`src/rtl/memory_access_stage.sv`:
```
// MEM pipeline stage: issues aligned loads/stores to the data cache, formats load and
// store data, and registers the write-back stage inputs. Stalls upstream while busy.
module memory_access_stage #(
  parameter int ADDRESS_WIDTH    = 32,
  parameter int DATA_WIDTH       = 32,
  parameter int REG_ADD_WIDTH    = 5,
  parameter int D_CACHE_LW_WIDTH = 3,
  parameter int D_CACHE_SW_WIDTH = 2
) (
  input  logic                          CLK,
  input  logic                          RST_N,
  input  logic [REG_ADD_WIDTH-1:0]      RD_ADDRESS_IN,
  input  logic [ADDRESS_WIDTH-1:0]      ALU_IN,
  input  logic [D_CACHE_LW_WIDTH-1:0]   DATA_CACHE_LOAD_IN,
  input  logic [D_CACHE_SW_WIDTH-1:0]   DATA_CACHE_STORE_IN,
  input  logic [DATA_WIDTH-1:0]         DATA_CACHE_STORE_DATA_IN,
  input  logic                          WRITE_BACK_MUX_SELECT_IN,
  input  logic                          RD_WRITE_ENABLE_IN,
  output logic                          STALL_PIPELINE,
  output logic                          DCACHE_REQ_VALID,
  input  logic                          DCACHE_REQ_READY,
  output logic [ADDRESS_WIDTH-1:0]      DCACHE_ADDR,
  output logic                          DCACHE_WE,
  output logic [DATA_WIDTH/8-1:0]       DCACHE_BYTE_EN,
  output logic [DATA_WIDTH-1:0]         DCACHE_WDATA,
  input  logic                          DCACHE_RVALID,
  input  logic [DATA_WIDTH-1:0]         DCACHE_RDATA,
  output logic [REG_ADD_WIDTH-1:0]      RD_ADDRESS_OUT,
  output logic [DATA_WIDTH-1:0]         WB_DATA_OUT,
  output logic                          RD_WRITE_ENABLE_OUT,
  output logic                          MISALIGN_FAULT,
  output logic [1:0]                    FSM_STATE_DBG
);
  // Handshake: DCACHE_REQ_VALID rises with ADDR/WE/BYTE_EN/WDATA, all held stable until a
  // rising edge sees VALID&READY; a load then waits for one single-cycle DCACHE_RVALID.
  typedef enum logic [1:0] {ST_IDLE = 2'd0, ST_REQ = 2'd1, ST_WAIT = 2'd2} state_t;

  localparam logic [D_CACHE_LW_WIDTH-1:0] LD_LW  = D_CACHE_LW_WIDTH'(1);
  localparam logic [D_CACHE_LW_WIDTH-1:0] LD_LH  = D_CACHE_LW_WIDTH'(2);
  localparam logic [D_CACHE_LW_WIDTH-1:0] LD_LHU = D_CACHE_LW_WIDTH'(3);
  localparam logic [D_CACHE_LW_WIDTH-1:0] LD_LB  = D_CACHE_LW_WIDTH'(4);
  localparam logic [D_CACHE_LW_WIDTH-1:0] LD_LBU = D_CACHE_LW_WIDTH'(5);
  localparam logic [D_CACHE_SW_WIDTH-1:0] SW_NONE = D_CACHE_SW_WIDTH'(0);
  localparam logic [D_CACHE_SW_WIDTH-1:0] SW_SW   = D_CACHE_SW_WIDTH'(1);
  localparam logic [D_CACHE_SW_WIDTH-1:0] SW_SH   = D_CACHE_SW_WIDTH'(2);

  state_t                        state;
  logic [D_CACHE_LW_WIDTH-1:0]   lat_load;
  logic                          lat_is_store;
  logic [1:0]                    lat_offset;
  logic [REG_ADD_WIDTH-1:0]      lat_rd;
  logic                          lat_we;
  logic                          lat_wb_sel;
  logic [DATA_WIDTH-1:0]         lat_alu;

  logic                          load_valid;
  logic                          store_valid;
  logic                          misalign;
  logic                          issue;
  logic [DATA_WIDTH/8-1:0]       st_be;
  logic [DATA_WIDTH-1:0]         st_wdata;
  logic [7:0]                    ld_byte;
  logic [15:0]                   ld_half;
  logic [DATA_WIDTH-1:0]         ld_fmt;

  // Decode: a valid load code wins over any store code on the same op.
  always_comb begin
    load_valid = 1'b0;
    case (DATA_CACHE_LOAD_IN)
      LD_LW, LD_LH, LD_LHU, LD_LB, LD_LBU: load_valid = 1'b1;
      default: load_valid = 1'b0;
    endcase
    store_valid = !load_valid && (DATA_CACHE_STORE_IN != SW_NONE);
    misalign = 1'b0;
    if (load_valid) begin
      if (DATA_CACHE_LOAD_IN == LD_LW) misalign = (ALU_IN[1:0] != 2'b00);
      else if (DATA_CACHE_LOAD_IN == LD_LH || DATA_CACHE_LOAD_IN == LD_LHU) misalign = ALU_IN[0];
    end else if (store_valid) begin
      if (DATA_CACHE_STORE_IN == SW_SW) misalign = (ALU_IN[1:0] != 2'b00);
      else if (DATA_CACHE_STORE_IN == SW_SH) misalign = ALU_IN[0];
    end
    issue = (load_valid || store_valid) && !misalign;
  end

  always_comb begin
    st_be    = '0;
    st_wdata = '0;
    case (DATA_CACHE_STORE_IN)
      SW_SW: begin
        st_be    = '1;
        st_wdata = DATA_CACHE_STORE_DATA_IN;
      end
      SW_SH: begin
        st_be    = 4'b0011 << {ALU_IN[1], 1'b0};
        st_wdata = {2{DATA_CACHE_STORE_DATA_IN[15:0]}};
      end
      default: begin
        st_be    = 4'b0001 << ALU_IN[1:0];
        st_wdata = {4{DATA_CACHE_STORE_DATA_IN[7:0]}};
      end
    endcase
  end

  always_comb begin
    case (lat_offset)
      2'd0:    ld_byte = DCACHE_RDATA[7:0];
      2'd1:    ld_byte = DCACHE_RDATA[15:8];
      2'd2:    ld_byte = DCACHE_RDATA[23:16];
      default: ld_byte = DCACHE_RDATA[31:24];
    endcase
    ld_half = lat_offset[1] ? DCACHE_RDATA[31:16] : DCACHE_RDATA[15:0];
    case (lat_load)
      LD_LH:   ld_fmt = {{16{ld_half[15]}}, ld_half};
      LD_LHU:  ld_fmt = {16'h0000, ld_half};
      LD_LB:   ld_fmt = {{24{ld_byte[7]}}, ld_byte};
      LD_LBU:  ld_fmt = {24'h000000, ld_byte};
      default: ld_fmt = DCACHE_RDATA;
    endcase
  end

  // Low in the completion cycle so EX advances on the same edge the WB regs update.
  always_comb begin
    case (state)
      ST_IDLE: STALL_PIPELINE = issue;
      ST_REQ:  STALL_PIPELINE = !(DCACHE_REQ_READY && lat_is_store);
      ST_WAIT: STALL_PIPELINE = !DCACHE_RVALID;
      default: STALL_PIPELINE = 1'b0;
    endcase
  end

  assign FSM_STATE_DBG = state;

  always_ff @(posedge CLK or negedge RST_N) begin
    if (!RST_N) begin
      state               <= ST_IDLE;
      lat_load            <= '0;
      lat_is_store        <= 1'b0;
      lat_offset          <= '0;
      lat_rd              <= '0;
      lat_we              <= 1'b0;
      lat_wb_sel          <= 1'b0;
      lat_alu             <= '0;
      DCACHE_REQ_VALID    <= 1'b0;
      DCACHE_ADDR         <= '0;
      DCACHE_WE           <= 1'b0;
      DCACHE_BYTE_EN      <= '0;
      DCACHE_WDATA        <= '0;
      RD_ADDRESS_OUT      <= '0;
      WB_DATA_OUT         <= '0;
      RD_WRITE_ENABLE_OUT <= 1'b0;
      MISALIGN_FAULT      <= 1'b0;
    end else begin
      MISALIGN_FAULT <= 1'b0;
      case (state)
        ST_IDLE: begin
          if (issue) begin
            state               <= ST_REQ;
            lat_load            <= load_valid ? DATA_CACHE_LOAD_IN : '0;
            lat_is_store        <= store_valid;
            lat_offset          <= ALU_IN[1:0];
            lat_rd              <= RD_ADDRESS_IN;
            lat_we              <= RD_WRITE_ENABLE_IN;
            lat_wb_sel          <= WRITE_BACK_MUX_SELECT_IN;
            lat_alu             <= ALU_IN;
            DCACHE_REQ_VALID    <= 1'b1;
            DCACHE_ADDR         <= {ALU_IN[ADDRESS_WIDTH-1:2], 2'b00};
            DCACHE_WE           <= store_valid;
            DCACHE_BYTE_EN      <= store_valid ? st_be : '0;
            DCACHE_WDATA        <= store_valid ? st_wdata : '0;
            RD_WRITE_ENABLE_OUT <= 1'b0;
          end else begin
            RD_ADDRESS_OUT      <= RD_ADDRESS_IN;
            WB_DATA_OUT         <= ALU_IN;
            RD_WRITE_ENABLE_OUT <= RD_WRITE_ENABLE_IN && !misalign;
            MISALIGN_FAULT      <= misalign;
          end
        end
        ST_REQ: begin
          RD_WRITE_ENABLE_OUT <= 1'b0;
          if (DCACHE_REQ_READY) begin
            DCACHE_REQ_VALID <= 1'b0;
            state            <= lat_is_store ? ST_IDLE : ST_WAIT;
          end
        end
        ST_WAIT: begin
          if (DCACHE_RVALID) begin
            state               <= ST_IDLE;
            RD_ADDRESS_OUT      <= lat_rd;
            WB_DATA_OUT         <= lat_wb_sel ? ld_fmt : lat_alu;
            RD_WRITE_ENABLE_OUT <= lat_we;
          end else begin
            RD_WRITE_ENABLE_OUT <= 1'b0;
          end
        end
        default: state <= ST_IDLE;
      endcase
    end
  end
endmodule

```
`config.mk`:
```
export PLATFORM = ihp-sg13g2
export DESIGN_NAME = memory_access_stage
export DESIGN_NICKNAME = d
export VERILOG_FILES = /design/src/rtl/memory_access_stage.sv
export SDC_FILE = /design/constraint.sdc
export NUM_CORES = 1
export LEC_CHECK = 0
export ABC_AREA = 1
export BUFFER_PORTS_ARGS = -buffer_cell sg13g2_buf_2
export CAP_MARGIN = 20
export CORE_MARGIN = 18
export CORE_UTILIZATION = 37
export CTS_BUF_LIST = sg13g2_buf_16
export DETAILED_ROUTE_END_ITERATION = 10
export PLACE_DENSITY_LB_ADDON = 0.12
export SETUP_SLACK_MARGIN = 0.05
export SKIP_LAST_GASP = 1
export SYNTH_ARGS = -nofsm -noshare
export SYNTH_HDL_FRONTEND = slang
export SYNTH_SLANG_ARGS = --single-unit
```
`constraint.sdc`:
```
create_clock -name CLK -period 2.6 [get_ports CLK]
set_clock_uncertainty 0.1 [all_clocks]
set_input_delay 0.26 -clock CLK [delete_from_list [all_inputs] [get_ports CLK]]
set_output_delay 0.26 -clock CLK [all_outputs]
set_load 0.005 [all_outputs]
```
==> results.py, run 1 <==
metrics = {
    "outcome": {
        "status": "finished, violations left",
        "failed_checks": "max-fanout violations",
    },
    "sta": {
        "maxSlewHeadroom_pct": 85.95,
        "clock.fmax_ghz": 0.5349,
        "post-route-min-period_ns": 1.870,
        "setup_ws_ns": 0.7304,
        "tightest_slew_ns": 0.3524,
        "hold_violations": 0,
        "fanout_violations": 1,
        "tns_ns": 0,
        "whs_ns": 0.05597,
        "finalCritPeriodShare_pct": 71.91,
        "setup_violations": 0,
        "rsz0062_at_grt": "no",
        "maxSlewViolCount": 0,
    },
    "route": {
        "antenna_left": 0,
        "routedWlPerCell_um": 28.00,
        "viasPerCell": 5.645,
        "first_iter_violations": 304,
        "drc": 0,
        "totalWireLength_mm": 34.87,
        "firstDrtPassIters": 4,
        "vias": 7028,
    },
    "clock_network": {
        "cts_resized": 0,
        "cts_tree": "done",
        "clkLatencyLatePin_ns": 0.28,
        "numCtsBuffers": 49,
        "cts_hold_buf": 0,
        "h-tree-depth": 5,
        "path_clk_slew_ns": 0.02,
        "cts.sinks": 121,
        "cts_buffer_depth": 3,
        "root_buffer": "buf_16",
        "postCtsSetupRepairBufs": 0,
    },
    "synthesis": {
        "syn_area_um2": 12930,
        "ys_warn_count": 1,
        "synth_top_area_cell": "dfrbpq_1",
        "avgSynthCellArea_um2": 13.50,
        "seq_area_frac_synth_pct": 45.83,
        "ys_ff_latch": 121,
        "synth.distinct_cells": 25,
        "synth.top_cell.area_share_pct": 45.83,
        "yosys-top-cells-area": "dfrbpq_1 46%, nand2_1 16%, o21ai_1 6.5%",
        "syn_inst": 958,
        "ys.flop_type": "dfrbpq_1",
    },
    "global_route": {
        "grt-busiest-layer": "Metal2",
        "grt_max_degree": 17,
        "metal3_usage_pct": 15.43,
        "metal2_usage_pct": 21.92,
        "grt_pass1_wl_mm": 51.26,
        "antenna_found_initial": 0,
        "grt_usage_pct": 9.190,
        "grt_util_metal4_pct": 0.04422,
        "grt_pass1_vias": 7326,
        "grt_overflow": 0,
    },
    "critical_path": {
        "reg2reg_slack_ns": 0.91,
        "worst_ep_required_time_ns": 2.24,
        "critPathMostFrequentCell": "nor2_1",
        "reg2reg_depth": 12,
        "end_kind": "output port",
        "start_kind": "input port",
        "timing.rr.end": "WB_DATA_OUT[6]$_DFFE_PN0P_",
        "path_buf_inv": 5,
        "critPathMaxFanout": 8,
        "slowest_stage": "buf_1",
        "critical-path-top-delay-family": "simple AND/OR/NAND/NOR gates",
        "worstSetupPathType": "input port to output port",
        "crit_chain": "buf_2 > inv_2 > nor2_1 > nor2_1 > nor2_1 > nand2_2 > nand3_1 > inv_1 > nand2_1 > buf_1 > nand3_1 > buf_2",
        "critPathMaxStageDelay_ns": 0.18,
        "worstPathArrival_ns": 1.51,
        "timing.rr.start": "lat_load[1]$_DFFE_PN0P_",
    },
    "power": {
        "p_seq_share_pct": 38.2,
        "power_leakage_nw": 1206,
        "p_int_w": 0.007545,
        "p_sw_w": 0.002942,
        "swShare_pct": 28.05,
        "ir_drop_mv": 13.24,
        "p_clk_share_pct": 34.7,
        "pwr_density_cell_nw_per_um2": 617.8,
        "total_power_w": 0.01049,
        "p_comb_share_pct": 27.1,
    },
    "layout": {
        "area_growth_syn_to_layout_pct": 31.26,
        "layout_common_cells": "284 x nand2_1, 225 x buf_2, 121 x dfrbpq_1",
        "num_antenna_cells": 0,
        "finalNetCount": 1352,
        "final_util_pct": 49.08,
        "drive_gt1_share_pct": 24.26,
        "layout_commonest_cell": "nand2_1",
    },
    "job": {
        "max_cap_viol_count": 0,
    },
    "placed_design": {
        "dp_slack_ns": 0.5881,
        "dp_hpwl_mm": 28.56,
        "port_buffers": 221,
        "place_congestion": 0.5559,
    },
    "die": {
        "nWellTaps": 0,
        "dieWidth_um": 223.0,
        "ios": 224,
        "die_area_um2": 49710,
        "rows": 49,
        "core_area_um2": 34580,
        "start_util_pct": 37.40,
        "die-height_um": 223.0,
    },
    "worst_hold_path": {
        "min-delay-start": "ALU_IN[23]",
        "hold_end": "lat_alu[23]$_DFFE_PN0P_",
        "hold_path_class": "input port to flip-flop",
        "hold_depth": 3,
    },
}
==> synth_stat cells, drive strengths merged, types with 8 or more instances <==
cell type  instances
dfrbpq           121
nand2b            23
nor2b             15
a21oi             81
o21ai             92
inv               75
nand3             48
nor2              57
a221oi             8
nand2            306
nand4             24
buf               95
==> metrics by stage <==
stage | cells | cell area [µm²]
floorplan | 959 | 12940
global placement | 1189 | 14710
detailed placement | 1189 | 14710
CTS | 1245 | 16980
global route | 1245 | 16980
finish | 1245 | 16980
==> tightest hold or removal path: stages <==
cell	delay, ns
buf_2	0.06
nor2_1	0.06
a21oi_1	0.03
==> per-layer routing <==
layer	wire [µm]	vias to the layer above
Metal5	0	-
Metal4	329	0
Metal3	16310	79
Metal2	18220	3221
Metal1	-	3728
==> kinds of logic after synthesis <==
logic type             Yosys count  share of synthesized area (%)
other                            1                        0.05612
AND/OR/NAND/NOR                477                          29.41
flip-flops                     121                          45.83
XOR/XNOR                         1                         0.1122
AO/OA/AOI/OAI                  188                          13.73
buffers and inverters          170                          10.86
==> layout make-up <==
| class | instances | area, µm² |
|---|---|---|
| tie | 2 | 14.52 |
| clock buffer | 49 | 2223 |
| sequential | 121 | 5928 |
| multi-input combinational | 666 | 5594 |
| timing repair buffer | 325 | 2767 |
| clock inverter | 7 | 38.10 |
| fill | 2125 | 17610 |
| inverter | 75 | 411.9 |
==> registers in the layout, summed over array words and instances, names as in the netlist <==
register	cells
DCACHE_BYTE_EN	4
DCACHE_REQ_VALID	1
DCACHE_WDATA	32
FSM_STATE_DBG	2
MISALIGN_FAULT	1
RD_ADDRESS_OUT	5
RD_WRITE_ENABLE_OUT	1
WB_DATA_OUT	32
lat_alu	31
lat_is_store	1
lat_load	3
lat_offset	1
lat_rd	5
lat_wb_sel	1
lat_we	1
==> worst max path at each step <==
stage	from	cells after the start	to
2_1_floorplan	DATA_CACHE_LOAD_IN[1]	12	STALL_PIPELINE
3_3_place_gp	DATA_CACHE_STORE_IN[1]	13	WB_DATA_OUT[23]$_DFFE_PN0P_
3_5_place_dp	DATA_CACHE_STORE_IN[1]	13	WB_DATA_OUT[23]$_DFFE_PN0P_
4_1_cts	DATA_CACHE_STORE_IN[1]	12	STALL_PIPELINE
5_1_grt	DATA_CACHE_LOAD_IN[1]	12	STALL_PIPELINE
6_report	DATA_CACHE_STORE_IN[1]	12	STALL_PIPELINE
==> power groups by stage <==
stage / Sequential, W / Clock, W / Combinational (W)
after floorplan: 0.00393 / 0 / 0.00188
after global placement: 0.00403 / 0 / 0.00284
after detailed placement: 0.00402 / 0 / 0.00286
after CTS: 0.00402 / 0.00367 / 0.00287
after global routing: 0.00408 / 0.00378 / 0.00321
final: 0.00401 / 0.00364 / 0.00284
(Power assumes the default switching activity.)
==> inputs of run 2 (changes only) <==
- clock period: 2.6 -> 1.8 ns (I/O delays scaled with it)
==> run 2 against run 1 <==
Critical endpoint is now WB_DATA_OUT[27]$_DFFE_PN0P_. Sequential share of layout area down 2.1 points. Largest cell class unchanged. Die area unchanged. Largest power group unchanged. Sequential cell count did not move. Worst setup slack lost 0.50 ns. Clock power grew 44%. Global-route usage rose by 0.30 points. Cell count is 5.5% higher. Routed wire length is 2.2% higher. Hold slack got worse by 0.035 ns. Design area is 6.3% higher. The run still ends with max-fanout violations unresolved. Highest routed layer is now Metal5.
==> results.py, run 2 (synthesis results as in run 1) <==
metrics = {
    "clock_network": {
        "numCtsBuffers": 49,
        "cts_tree": "done",
        "cts_buffer_depth": 3,
        "path_clk_slew_ns": 0.02,
        "cts.sinks": 121,
        "postCtsSetupRepairBufs": 0,
        "clkLatencyLatePin_ns": 0.29,
        "h-tree-depth": 5,
        "root_buffer": "buf_16",
    },
    "sta": {
        "fanout_violations": 1,
        "setup_violations": 0,
        "maxSlewHeadroom_pct": 85.91,
        "setup_ws_ns": 0.2260,
        "finalCritPeriodShare_pct": 87.45,
        "tightest_slew_ns": 0.3533,
        "maxSlewViolCount": 0,
        "hold_violations": 0,
        "clock.fmax_ghz": 0.6353,
        "rsz0062_at_grt": "no",
        "tns_ns": 0,
        "post-route-min-period_ns": 1.574,
    },
    "critical_path": {
        "crit_chain": "buf_1 > nand2_1 > nand2_1 > nand2_1 > nand2_1 > nand2_2 > buf_1 > nand4_1 > nand2_1 > nand2_1 > nand2_1 > nand2_1",
        "worst_ep_required_time_ns": 1.86,
        "worstPathArrival_ns": 1.64,
        "critPathMostFrequentCell": "nand2_1",
        "end_kind": "flip-flop",
        "start_kind": "flip-flop",
        "critPathMaxStageDelay_ns": 0.20,
        "slowest_stage": "dfrbpq_1",
        "worstSetupPathType": "flip-flop to flip-flop",
        "critPathMaxFanout": 8,
    },
    "global_route": {
        "grt_pass1_wl_mm": 53.16,
        "grt_max_degree": 17,
        "grt_usage_pct": 9.494,
        "grt_pass1_vias": 7663,
        "antenna_found_initial": 0,
        "grt_overflow": 0,
    },
    "power": {
        "ir_drop_mv": 9.946,
        "swShare_pct": 27.86,
        "p_int_w": 0.01109,
        "power_leakage_nw": 1165,
        "pwr_density_cell_nw_per_um2": 852.7,
        "p_clk_share_pct": 34.1,
        "p_comb_share_pct": 28.0,
        "total_power_w": 0.01538,
        "p_seq_share_pct": 37.9,
        "p_sw_w": 0.004286,
    },
    "layout": {
        "area_growth_syn_to_layout_pct": 39.46,
        "finalNetCount": 1421,
        "largestRegisters": "DCACHE_WDATA (32), WB_DATA_OUT (32), lat_alu (31)",
        "drive_gt1_share_pct": 23.90,
        "layout_commonest_cell": "nand2_1",
        "num_antenna_cells": 0,
        "final_util_pct": 52.15,
        "layout_common_cells": "284 x nand2_1, 228 x buf_2, 121 x dfrbpq_1",
        "final_cell_area_um2": 18040,
    },
    "die": {
        "start_util_pct": 37.40,
        "die_area_um2": 49710,
        "core_area_um2": 34580,
        "nWellTaps": 0,
        "ios": 224,
        "rows": 49,
        "dieWidth_um": 223.0,
        "die-height_um": 223.0,
    },
    "placed_design": {
        "dp_hpwl_mm": 29.00,
        "place_congestion": 0.5526,
        "dp_slack_ns": 0.1260,
        "port_buffers": 221,
        "place_area_um2": 14990,
    },
    "route": {
        "firstDrtPassIters": 4,
        "totalWireLength_mm": 35.64,
        "first_iter_violations": 295,
        "drc": 0,
        "vias": 7305,
        "viasPerCell": 5.559,
        "antenna_left": 0,
        "routedWlPerCell_um": 27.13,
    },
    "worst_hold_path": {
        "hold_path_class": "input port to flip-flop",
    },
    "outcome": {
        "failed_checks": "max-fanout violations",
        "status": "finished, violations left",
    },
    "job": {
        "max_cap_viol_count": 0,
    },
}
-- run 2: cell count changes in the layout (fill, tap and decap cells not counted) --
cell | previous run | this run
buf_1 | 100 | 109
dlygate4sd3_1 | 0 | 48
buf_2 | 225 | 228
buf_4 | 0 | 3
buf_8 | 0 | 6
-- run 2: timing repair --
| action | in CTS | in global routing |
|---|---|---|
| hold buffers | 48 | 0 |
| setup endpoints to repair | 0 | 1 |
| resized for setup | 0 | 1 |
| hold endpoints to repair | 49 | 0 |
-- run 2: routing by layer --
metal	track usage [%]	up-vias	wire length [µm]	share of wire, %
Metal5	0	-	3	0.0084
Metal4	0	2	539	1.5
Metal3	16.33	109	16830	47
Metal2	22.20	3320	18270	51
Metal1	-	3874	-	-
-- run 2: through the flow --
step           std cells  hold WS [ns]
4_1_cts             1314      0.002500
3_5_place_dp        1210        0.1810
6_report            1314       0.02064
5_1_grt             1314      0.008685
3_3_place_gp        1210        0.1804
2_1_floorplan        959        0.1683
-- run 2: power groups by stage --
stage | Sequential (W) | Combinational (W) | Clock [W]
final | 0.00583 | 0.00431 | 0.00524
after global routing | 0.00594 | 0.00487 | 0.00542
after CTS | 0.00585 | 0.00436 | 0.00527
after detailed placement | 0.00585 | 0.00428 | 0
after global placement | 0.00587 | 0.00424 | 0
after floorplan | 0.00567 | 0.00271 | 0
-- run 2: final cells by class --
cell class	instances	area (µm²)
sequential	121	5928
inverter	75	411.9
multi-input combinational	666	5594
fill	2057	16550
clock inverter	7	38.10
clock buffer	49	2223
tie	2	14.52
timing repair buffer	394	3828
-- run 2: path summary, 6_finish.rpt --
kind	startpoint	slack [ns]	endpoint	depth (start not counted)
max	lat_alu[1]$_DFFE_PN0P_	0.23	WB_DATA_OUT[27]$_DFFE_PN0P_	12
min	DCACHE_RVALID	0.02	FSM_STATE_DBG[1]$_DFFE_PN0P_	4
max reg2reg	lat_alu[1]$_DFFE_PN0P_	0.23	WB_DATA_OUT[27]$_DFFE_PN0P_	12
min reg2reg	lat_rd[4]$_DFFE_PN0P_	0.18	lat_rd[4]$_DFFE_PN0P_	2
max in group asynchronous	RST_N	0.99	WB_DATA_OUT[14]$_DFFE_PN0P_	3
min in group asynchronous	RST_N	0.06	RD_ADDRESS_OUT[3]$_DFFE_PN0P_	1
-- run 2: critical path: cells and delay by family (launching register included) --
family	cells	cell delay (ns)
flops	1	0.20
buf+inv	2	0.32
simple gates	10	0.84
